### src/rtl/flappy_vga_render.sv
// Purpose : 640x480@60 VGA raster, sync generation and sprite colouring for the flappy game state.
// Latency : one pixel (two clk) from raster counters to hsync/vsync/blank_n/rgb, all aligned.
// Backpr. : none; free-running raster, inputs are sampled only on frame_tick.
//
// Ports:
//   clk, reset            50 MHz clock, async active-low reset
//   ball_y, pillar_x,     game state from the logic stage, captured into shadow
//   pillar_y, score       registers once per frame (on frame_tick)
//   hsync, vsync          active-low syncs
//   blank_n               high in the visible area
//   vga_r/g/b             8-bit colour, zero while blanked
//   frame_tick            one-clk pulse at the start of vertical blank
//
// Build option: define FLAPPY_SCORE_BAR_EN to draw the score bar (rows 0..7).
// Without it the score input is unused and those pixels show background.
module flappy_vga_render #(
    parameter int H_ACTIVE      = 640,
    parameter int H_FP          = 16,
    parameter int H_SYNC        = 96,
    parameter int H_BP          = 48,
    parameter int V_ACTIVE      = 480,
    parameter int V_FP          = 10,
    parameter int V_SYNC        = 2,
    parameter int V_BP          = 33,
    parameter int BALL_X        = 213,
    parameter int BALL_WIDTH    = 10,
    parameter int BALL_HEIGHT   = 10,
    parameter int PILLAR_WIDTH  = 50,
    parameter int PILLAR_HEIGHT = 80,
    parameter int SCORE_BLK     = 16
) (
    input  logic       clk,
    input  logic       reset,
    input  logic [9:0] ball_y,
    input  logic [9:0] pillar_x,
    input  logic [9:0] pillar_y,
    input  logic [7:0] score,
    output logic       hsync,
    output logic       vsync,
    output logic       blank_n,
    output logic [7:0] vga_r,
    output logic [7:0] vga_g,
    output logic [7:0] vga_b,
    output logic       frame_tick
);

    localparam int H_TOTAL = H_ACTIVE + H_FP + H_SYNC + H_BP;
    localparam int V_TOTAL = V_ACTIVE + V_FP + V_SYNC + V_BP;

    localparam logic [23:0] C_BALL   = 24'hFFFF00;
    localparam logic [23:0] C_PILLAR = 24'h00C000;
    localparam logic [23:0] C_SCORE  = 24'hFFFFFF;
    localparam logic [23:0] C_BG     = 24'h40A0FF;

    logic        pen_q;
    logic [9:0]  hcount_q, hcount_d;
    logic [9:0]  vcount_q, vcount_d;
    logic        hsync_q, vsync_q, blank_n_q;
    logic [23:0] rgb_q, rgb_d;
    logic [9:0]  sb_y_q, sp_x_q, sp_y_q;
    logic        tick;

    // Raster advance: counters only move on the pixel-enable phase.
    always_comb begin
        hcount_d = hcount_q;
        vcount_d = vcount_q;
        if (pen_q) begin
            if (hcount_q == 10'(H_TOTAL - 1)) begin
                hcount_d = 10'd0;
                vcount_d = (vcount_q == 10'(V_TOTAL - 1)) ? 10'd0 : vcount_q + 10'd1;
            end else begin
                hcount_d = hcount_q + 10'd1;
            end
        end
    end

    // Combinational so it lands on the very edge that also loads the shadows.
    assign tick = pen_q && (hcount_q == 10'd0) && (vcount_q == 10'(V_ACTIVE));

    // Everything below is evaluated in 11 bits so position + size never wraps.
    logic [10:0] px, py, sb_y, sp_x, sp_y;
    logic        visible, hs_n, vs_n;
    logic        in_ball, in_pillar, in_score;

    assign px   = {1'b0, hcount_q};
    assign py   = {1'b0, vcount_q};
    assign sb_y = {1'b0, sb_y_q};
    assign sp_x = {1'b0, sp_x_q};
    assign sp_y = {1'b0, sp_y_q};

    assign visible = (px < 11'(H_ACTIVE)) && (py < 11'(V_ACTIVE));
    assign hs_n    = !((px >= 11'(H_ACTIVE + H_FP)) && (px < 11'(H_ACTIVE + H_FP + H_SYNC)));
    assign vs_n    = !((py >= 11'(V_ACTIVE + V_FP)) && (py < 11'(V_ACTIVE + V_FP + V_SYNC)));

    assign in_ball = (px >= 11'(BALL_X)) && (px < 11'(BALL_X + BALL_WIDTH)) &&
                     (py >= sb_y) && (py < sb_y + 11'(BALL_HEIGHT));

    // Pillar is drawn above the gap and below it; sp_y == 0 leaves no upper part.
    assign in_pillar = (px >= sp_x) && (px < sp_x + 11'(PILLAR_WIDTH)) &&
                       ((py < sp_y) || (py >= sp_y + 11'(PILLAR_HEIGHT)));

`ifdef FLAPPY_SCORE_BAR_EN
    logic [7:0]  s_score_q;
    logic [10:0] score_blocks, bar_w;

    // Bar saturates at 40 blocks, which is exactly the visible width.
    assign score_blocks = (s_score_q > 8'd40) ? 11'd40 : {3'b000, s_score_q};
    assign bar_w        = score_blocks * 11'(SCORE_BLK);
    // Last two columns of each block are left as background to separate blocks.
    assign in_score     = (py < 11'd8) && (px < bar_w) &&
                          ((px % 11'(SCORE_BLK)) < 11'(SCORE_BLK - 2));

    always_ff @(posedge clk or negedge reset) begin
        if (!reset)    s_score_q <= 8'd0;
        else if (tick) s_score_q <= score;
    end
`else
    logic score_unused;
    assign score_unused = ^score;
    assign in_score     = 1'b0;
`endif

    always_comb begin
        rgb_d = 24'h000000;
        if (visible) begin
            if (in_ball)        rgb_d = C_BALL;
            else if (in_pillar) rgb_d = C_PILLAR;
            else if (in_score)  rgb_d = C_SCORE;
            else                rgb_d = C_BG;
        end
    end

    always_ff @(posedge clk or negedge reset) begin
        if (!reset) begin
            pen_q     <= 1'b0;
            hcount_q  <= 10'd0;
            vcount_q  <= 10'd0;
            hsync_q   <= 1'b1;
            vsync_q   <= 1'b1;
            blank_n_q <= 1'b0;
            rgb_q     <= 24'h000000;
            sb_y_q    <= 10'd240;
            sp_x_q    <= 10'd640;
            sp_y_q    <= 10'd0;
        end else begin
            pen_q    <= ~pen_q;
            hcount_q <= hcount_d;
            vcount_q <= vcount_d;
            // Sync and colour share one register stage to stay pixel-aligned.
            if (pen_q) begin
                hsync_q   <= hs_n;
                vsync_q   <= vs_n;
                blank_n_q <= visible;
                rgb_q     <= rgb_d;
            end
            if (tick) begin
                sb_y_q <= ball_y;
                sp_x_q <= pillar_x;
                sp_y_q <= pillar_y;
            end
        end
    end

    assign hsync      = hsync_q;
    assign vsync      = vsync_q;
    assign blank_n    = blank_n_q;
    assign vga_r      = rgb_q[23:16];
    assign vga_g      = rgb_q[15:8];
    assign vga_b      = rgb_q[7:0];
    assign frame_tick = tick;

endmodule

### config.mk
export PLATFORM = ihp-sg13g2
export DESIGN_NAME = flappy_vga_render
export DESIGN_NICKNAME = d
export VERILOG_FILES = /design/src/rtl/flappy_vga_render.sv
export SDC_FILE = /design/constraint.sdc
export NUM_CORES = 1
export LEC_CHECK = 0
export BUFFER_PORTS_ARGS = -buffer_cell sg13g2_buf_4
export CORE_UTILIZATION = 45
export DETAILED_ROUTE_END_ITERATION = 10
export GPL_ROUTABILITY_DRIVEN = 0
export PLACE_DENSITY = 0.62
export REMOVE_ABC_BUFFERS = 1
export SYNTH_ARGS = -nofsm -noshare
export SYNTH_HDL_FRONTEND = slang
export SYNTH_SLANG_ARGS = --single-unit
### constraint.sdc
create_clock -name clk -period 3.75 [get_ports clk]
set_input_delay 0.375 -clock clk [delete_from_list [all_inputs] [get_ports clk]]
set_output_delay 0.375 -clock clk [all_outputs]
set_load 0.1 [all_outputs]
# Yosys cells after proc, flatten, opt, wreduce, memory -nomap -nowiden
# Index checks and enable logic that the tools add are counted.
[word_totals]
regBits = 78
input_bits = 40
out_inout_bits = 28
word_cells = 53
[op_classes]
add_sub_neg = 5
magnitude_cmp = 14
n_eq_ne = 3
mux = 5
n_bitwise = 1
reduce_logical = 15
[op_table]
columns = ["operator", "n"]
rows = [
  ["24-bit two-way mux", 2],
  ["23-bit two-way mux", 1],
  ["10-bit by 11-bit < comparator with 1-bit output", 2],
  ["10-bit by 1-bit adder with 10-bit output (second input constant)", 2],
  ["10-bit equality test (second input constant)", 2],
  ["10-bit >= comparator", 2],
  ["10-bit < comparator (second input constant)", 2],
  ["10-bit by 9-bit < comparator with 1-bit output (second input constant)", 2],
  ["10-bit two-way mux", 2],
  ["10-bit by 4-bit adder with 11-bit output (second input constant)", 1],
  ["10-bit by 6-bit adder with 11-bit output (second input constant)", 1],
  ["10-bit by 7-bit adder with 11-bit output (second input constant)", 1],
  ["10-bit by 11-bit >= comparator with 1-bit output", 1],
  ["10-bit by 9-bit equality test with 1-bit output (second input constant)", 1],
  ["10-bit >= comparator (second input constant)", 1],
  ["10-bit by 8-bit >= comparator with 1-bit output (second input constant)", 1],
  ["10-bit by 9-bit >= comparator with 1-bit output (second input constant)", 1],
  ["1-bit logical AND", 10],
  ["10-bit logical NOT", 1],
  ["10-bit < comparator", 1],
  ["10-bit by 8-bit < comparator with 1-bit output (second input constant)", 1],
  ["1-bit logical NOT", 2],
  ["2-bit AND reduction", 1],
  ["1-bit logical OR", 1],
  ["1-bit inverter", 1],
]

# Depth between registers and ports, before layout
# Gate-level depths: netlist of the first run.
[logic_depth]
depth_word = 7
depth_mapped = 11
ltp_nobuf = 9

# Worst setup path after synthesis of the first run
# No wires, ideal clock.
[synth_timing]
kind = "register -> output"
start = "register vcount_q[7]"
end = "output port frame_tick"
arrival_time_ns = 1.614
required_time_ns = 3.375
slack_ns = 1.761
stages_incl_launch_ff = 5
path_buffers = 1
path_cell_list = "dfrbpq_1 buf_2 nand4_1 or4_1 nor3_1"
[synth_via]
elab_chain_len = 2
[synth_rtl]
columns = ["element", "line_no", "rtl"]
rows = [
  ["from (decl)", "57", "logic [9:0] vcount_q, vcount_d;"],
  ["from (signal assigned)", "148", "vcount_q <= vcount_d;"],
  ["10-bit by 9-bit equality test with 1-bit output", "78", "assign tick = pen_q && (hcount_q == 10'd0) && (vcount_q == 10'(V_ACTIVE));"],
  ["1-bit logical AND", "78", ""],
  ["to (decl)", "44", "output logic frame_tick"],
]
# No other way between the ends.

# Worst setup path after layout of the first run
[layout_timing]
start = "register pen_q"
end = "register vcount_q[8]"
[layout_via]
elab_chain_len = 1
[layout_rtl]
columns = ["element", "line_no", "rtl"]
rows = [
  ["from (decl)", "55", "logic pen_q;"],
  ["from (signal assigned)", "146", "pen_q <= ~pen_q;"],
  ["2-bit AND reduction (no source line)", "n/a", ""],
]
# No other way between the ends.
# A chain may end at the register's enable or synchronous reset.

==> out/qor.txt, run 1 <==
Status: finished, violations left
Failing checks: max-fanout violations
Syn Inst Count: 528
DRT Pass-1 Iters: 4
Fin crit period: 2.023 ns
GRT Util Overall: 0.07513
CTS Buf Count: 17
Filler cells: 929
Most frequent cell on the critical path: nand4_1
# rows: 33
Setup Fix Bufs, Post-CTS: 0
Unrepaired setup endpoints after global routing: no
Leakage Power: 0.5159 uW
Most frequent cells after synthesis: 58 x dfrbpq_1, 53 x o21ai_1, 47 x buf_1, 46 x nor2_1, 43 x nand2_1
Yosys warns: 1
Die footprint: 0.02633 sq mm
Max-fanout violation count: 1
Worst slew margin: 0.8152
Crit path capture type: register
Clock Skews: 0.004675 ns
Top cell type's share of synthesized area: 0.3898
Core Footprint: 0.01581 sq mm
Worst-Margin Slew: 0.4633 ns
P&R area growth vs syn: 13.39%
Crit share post-route: 0.5395
Crit path kind: register to register
Die Wd: 162.3 um
Layout cell share with drive strength beyond 1: 0.1411
N_diodes: 0
Number of global-route vias before repair: 3646
GR Overflow Total: 0
CTS H-tree lvls: 4
Mean Syn Cell Area: 13.81 sq um
RR Startpoint: pen_q
CP arrival: 2.23 ns
Clk pin slew, worst setup/hold paths: 0.03 ns
Slowest CP cell: nand4_1
Top Metal Used: Metal4
First-pass GRT wire length: 22950 um
Cell Chain, Critical Path: buf_1 > nand4_1 > nor4_2 > nand3_1 > or2_1 > nor2_2 > nand4_1 > xnor2_1
Initial Utilization: 0.4612
Worst setup margin: 1.727 ns
Min-delay worst type: input port to register
Fmax: 494.2 MHz
Initial DRC Count: 228
Pwr Total: 1342 uW
CP top delay family: simple AND/OR/NAND/NOR gates
Setup violations, final: 0
Routed length per instance: 23.86 um
Metal2 Routed Length: 7616 um
Dpl hpwl: 11040 um
Via count of the routed design: 3633
WP buf/inv: 1
Reg area: 0.002841 sq mm
Placed Area: 0.007842 sq mm
Clk sinks: 58
Cell taking the most area after synthesis: dfrbpq_1
Metal3 wire length: 5849 um
Routed WL: 13860 um
Top-count cell post-synth: dfrbpq_1
Main synth FF type: dfrbpq_1
Via density: 6.253
CP max stage delay: 0.38 ns
Power per cell area: 162.4 mW/mm^2
Clock tree from TritonCTS: built
Pre-CTS WS: 1.720 ns
Flops & latches, synth: 58
Longest Clk Path Bufs: 2
Critical path launch point: pen_q
Worst VDD drop: 4272 uV
Clock latency on the worst-skew pair: 0.33 ns
Die Span Y: 162.3 um
Worst Path Required: 3.96 ns
Max_cap viols: 0
Post_cts resized: 0
Area contributors post-synth: dfrbpq_1 39%, o21ai_1 6.6%, a21oi_1 5.2%, buf_1 4.7%, nor2_1 4.6%
Largest net degree at the start of global routing: 17
Sequential area share after synthesis: 0.3898
Port bufs: 59
# Taps: 0
Maximum net fanout on the critical path: 8
Antenna violations before repair: 0
Hold buffers post-CTS: 0
Final ANT Viol Nets: 0
Design area: 0.008266 sq mm
Area of the multi-input gates: 0.003705 sq mm
DRC errors left: 0
WL Metal4: 399 um
Io pins: 68
Slew Limit Fails: 0
Critical path launch point type: register
Count of different cell masters after synthesis: 33
Worst Min Path Start: pillar_x[7]
Post-synthesis cell area: 0.007290 sq mm
Hold Fails Final Rpt: 0
Clock root cell: buf_4
Layout net count: 617
report_power, final:
part / total (uW) / internal [uW] / switching, uW
registers: 804 / 804 / 0
logic: 26.6 / 16.2 / 10.3
clock network: 511 / 325 / 186
total: 1340 / 1150 / 196
cell families (layout without fill, tap and decap cells):
logic type | after synthesis | count (layout) | share of synthesized area
mux | 16 | 16 | 0.03982
xor+xnor | 24 | 24 | 0.04779
simple gates | 214 | 214 | 0.2601
buf+inv | 97 | 150 | 0.1020
flops | 58 | 58 | 0.3898
compound gates | 119 | 119 | 0.1605
stage by stage:
| step | util | cells | TNS (ns) | hold slack (ns) |
|---|---|---|---|---|
| after floorplan | - | 462 | -1.454 | 0.2625 |
| after global placement | 0.4961 | 558 | 0 | 0.2834 |
| after detailed placement | 0.4961 | 558 | 0 | 0.2870 |
| after CTS | 0.5230 | 581 | 0 | 0.1683 |
| after global routing | 0.5230 | 581 | 0 | 0.1598 |
| final | 0.5230 | 581 | 0 | 0.1878 |
final timing paths:
| check | endpoint | slack [ns] | depth (start not counted) |
|---|---|---|---|
| min in group asynchronous | sp_y_q[7] | 0.24 | 1 |
| hold / removal | sp_x_q[7] | 0.19 | 2 |
| setup reg to reg | vcount_q[8] | 1.73 | 8 |
| setup / recovery | vcount_q[8] | 1.73 | 8 |
| hold reg to reg | hsync | 0.29 | 1 |
| max in group asynchronous | hcount_q[0] | 2.80 | 4 |
layout by cell type (no fill, tap or decap):
cell      instances
or3_1             3
nor4_1            6
nor4_2            1
or4_1             4
nand4_1          13
nand2_1          43
nor2_1           46
or2_1             6
nand3_1          17
a21oi_2           1
and4_1            3
dfrbpq_1         58
a21o_1            4
nor3_1           19
xnor2_1          23
a22oi_1           9
o21ai_1          53
nor2_2            3
and2_1            6
nand2b_1         30
nor2b_1          10
and3_1            2
buf_8            16
nand3b_1          2
mux2_1           16
inv_2             1
a221oi_1         10
inv_1            36
a21oi_1          42
xor2_1            1
buf_1            37
buf_4            60
cell type report:
class	instances	area share
clock buffers	17	0.04741
clock inverters	6	0.003951
inverters	31	0.02063
multi-input cells	373	0.4482
flip-flops and latches	58	0.3437
repair buffers	96	0.1361
routing by layer:
layer / up-vias / track usage
Metal2: 1622 / 0.1981
Metal1: 1923 / -
Metal5: - / 0
Metal4: 0 / 0
Metal3: 88 / 0.1124
worst reg2reg max path, delay by kind of cell, from the launching register on:
family / cells / stage delay (ns)
buffers and inverters: 1 / 0.23
and+or+nand+nor: 6 / 1.37
DFF: 1 / 0.20
xor gates and xnor gates: 1 / 0.11
state kept, by name (all words and copies together) (netlist names):
| signal | count |
|---|---|
| hcount_q | 10 |
| sb_y_q | 10 |
| sp_x_q | 10 |
| sp_y_q | 10 |
| vcount_q | 10 |
| rgb_q | 5 |
| hsync | 1 |
| pen_q | 1 |
| vsync | 1 |
Note: power is estimated with default switching activity, not from simulation.
==> run 2, diff against run 1 <==
Clock period 3.75 ns to 2 ns, I/O delays scaled along.
==> run 2 against run 1 <==
The flow still finishes with violations (max-fanout violations). Clock skew is essentially flat. Hold slack got worse by 0.17 ns. Cell count up 1.9%. Non-clock buffer count rose by 11. Highest routed layer is now Metal5. Clock-buffer cell count unchanged.
==> out/qor.txt, run 2 (synthesis gave the netlist of run 1 again) <==
Unrepaired setup endpoints after global routing: no
Crit path capture type: register
Layout net count: 628 (+1.8%)
CTS H-tree lvls: 4 (unchanged)
DRT Pass-1 Iters: 4 (unchanged)
Clock Skews: 0.005132 ns (+0.0004574 ns)
Clk pin slew, worst setup/hold paths: 0.03 ns (about the same)
Clock root cell: buf_4
Number of global-route vias before repair: 3663 (+0.47%)
Worst slew margin: 0.8858 (+0.07057)
Cell Chain, Critical Path: buf_1 > nand2b_1 > a21oi_1 > nor2_1 > a221oi_1 > a21o_1 > nand4_1 > and4_1 > nor3_1 > a21o_1
Die Wd: 162.3 um (unchanged)
# Taps: 0 (unchanged)
Most frequent cells in the layout: 60 x buf_4, 58 x dfrbpq_1, 53 x o21ai_1
Clk sinks: 58 (unchanged)
DRC errors left: 0 (unchanged)
CTS Buf Count: 17 (unchanged)
Most frequent cell on the critical path: a21o_1
Die footprint: 0.02633 sq mm (unchanged)
# rows: 33 (unchanged)
Fin crit period: 1.693 ns (-0.3306 ns)
GR Overflow Total: 0 (unchanged)
P&R area growth vs syn: 15.41%
Fmax: 590.8 MHz (+20%)
Pwr Total: 2535 uW (+89%)
Via density: 6.194 (-0.94%)
Filler cells: 901 (-3.0%)
CP max stage delay: 0.25 ns (-0.13 ns)
Slowest CP cell: dfrbpq_1
Port bufs: 59 (unchanged)
Metal2 Routed Length: 7970 um (+4.6%)
GRT Util Overall: 0.07603 (+0.0009047)
Min-delay worst type: input port to register
Worst VDD drop: 5726 uV (+34%)
Antenna violations before repair: 0 (unchanged)
Via count of the routed design: 3667 (+0.94%)
Crit path kind: register to register
Setup violations, final: 0 (unchanged)
Core Footprint: 0.01581 sq mm (unchanged)
Max-fanout violation count: 1 (unchanged)
Maximum net fanout on the critical path: 7 (-1)
Metal3 wire length: 5792 um (-0.97%)
Routed length per instance: 23.94 um (+0.32%)
Worst-Margin Slew: 0.2864 ns (-0.1770 ns)
Die Span Y: 162.3 um (unchanged)
Dpl hpwl: 11130 um (+0.77%)
Io pins: 68 (unchanged)
Initial DRC Count: 239 (+4.8%)
Status: finished, violations left
Clock latency on the worst-skew pair: 0.33 ns (about the same)
Clock tree from TritonCTS: built
Slew Limit Fails: 0 (unchanged)
N_diodes: 0 (unchanged)
Post_cts resized: 0 (unchanged)
Leading cell type in the layout, fill and taps excluded: buf_4
Dpl cells: 562 (+0.72%)
CP arrival: 1.91 ns (-0.32 ns)
Longest Clk Path Bufs: 2 (unchanged)
Initial Utilization: 0.4612 (unchanged)
Final cell count without fillers: 592 (+1.9%)
Setup TNS: 0 ns (unchanged)
Critical path launch point type: register
First-pass GRT wire length: 23250 um (+1.3%)
Worst Path Required: 2.22 ns (-1.74 ns)
Final ANT Viol Nets: 0 (unchanged)
Routed WL: 14170 um (+2.2%)
WL Metal4: 402 um (+0.75%)
Layout cell share with drive strength beyond 1: 0.1419 (+0.0007559)
Failing checks: max-fanout violations
Top Metal Used: Metal5
Hold Fails Final Rpt: 0 (unchanged)
Crit share post-route: 0.8463 (+0.3068)
Max_cap viols: 0 (unchanged)
Largest net degree at the start of global routing: 17 (unchanged)
Power per cell area: 301.3 mW/mm^2 (+86%)
Leakage Power: 0.5141 uW (-0.33%)
[run 2: changes by cell type in the layout (fill, tap and decap cells not counted), sizes merged]
cell,delta
dlygate4sd3,+7
buf,+4
[run 2: final cells by class]
cell class                      instances  area [sq um]  area share
Clock buffer                           17         391.9     0.04658
Timing Repair Buffer                  107          1272      0.1512
Inverter                               31         170.6     0.02027
Multi-Input combinational cell        373          3705      0.4404
Sequential cell                        58          2841      0.3377
Clock inverter                          6         32.66    0.003882
[run 2: critical path, delay by kind of cell, from the launching register on]
family | cells | cell delay, ns
buf+inv | 1 | 0.16
flops | 1 | 0.25
simple gates | 5 | 0.60
compound gates | 4 | 0.56
[run 2: final timing paths]
path | start | endpoint | slack (ns) | cells past startpoint
hold / removal | pillar_x[1] | sp_x_q[1] | 0.02 | 3
max in group asynchronous | reset | sp_x_q[6] | 1.39 | 3
setup reg to reg | vcount_q[8] | rgb_q[7] | 0.31 | 10
min in group asynchronous | reset | sp_y_q[4] | 0.07 | 1
setup / recovery | vcount_q[8] | rgb_q[7] | 0.31 | 10
hold reg to reg | vsync | vsync | 0.30 | 2
[run 2: repair_timing]
item / in CTS / in global routing
setup buffers: 0 / 0
endpoints found under the hold margin: 5 / 2
hold buffers: 5 / 2
[run 2: routing by layer]
layer   vias to the layer above  global-route usage
Metal1                     1949                   -
Metal5                        -                   0
Metal4                        3            0.001553
Metal2                     1607              0.2032
Metal3                      108              0.1104
[run 2: through the flow]
| stage | util | setup slack [ns] | hold WS (ns) | instance area, sq um |
|---|---|---|---|---|
| after floorplan | - | -2.022 | 0.2625 | 6717 |
| after global placement | 0.4982 | 0.3640 | 0.2833 | 7875 |
| after detailed placement | 0.4982 | 0.3231 | 0.2855 | 7875 |
| after CTS | 0.5302 | 0.2654 | 0.005530 | 8381 |
| after global routing | 0.5323 | 0.09039 | 0.002920 | 8413 |
| final | 0.5323 | 0.3073 | 0.02204 | 8413 |
[run 2: where the power goes]
part	switching [uW]	total (uW)	internal (uW)
clock network	358	969	611
registers	0	1510	1510
logic	20.9	58.7	37.7
total	378	2540	2160
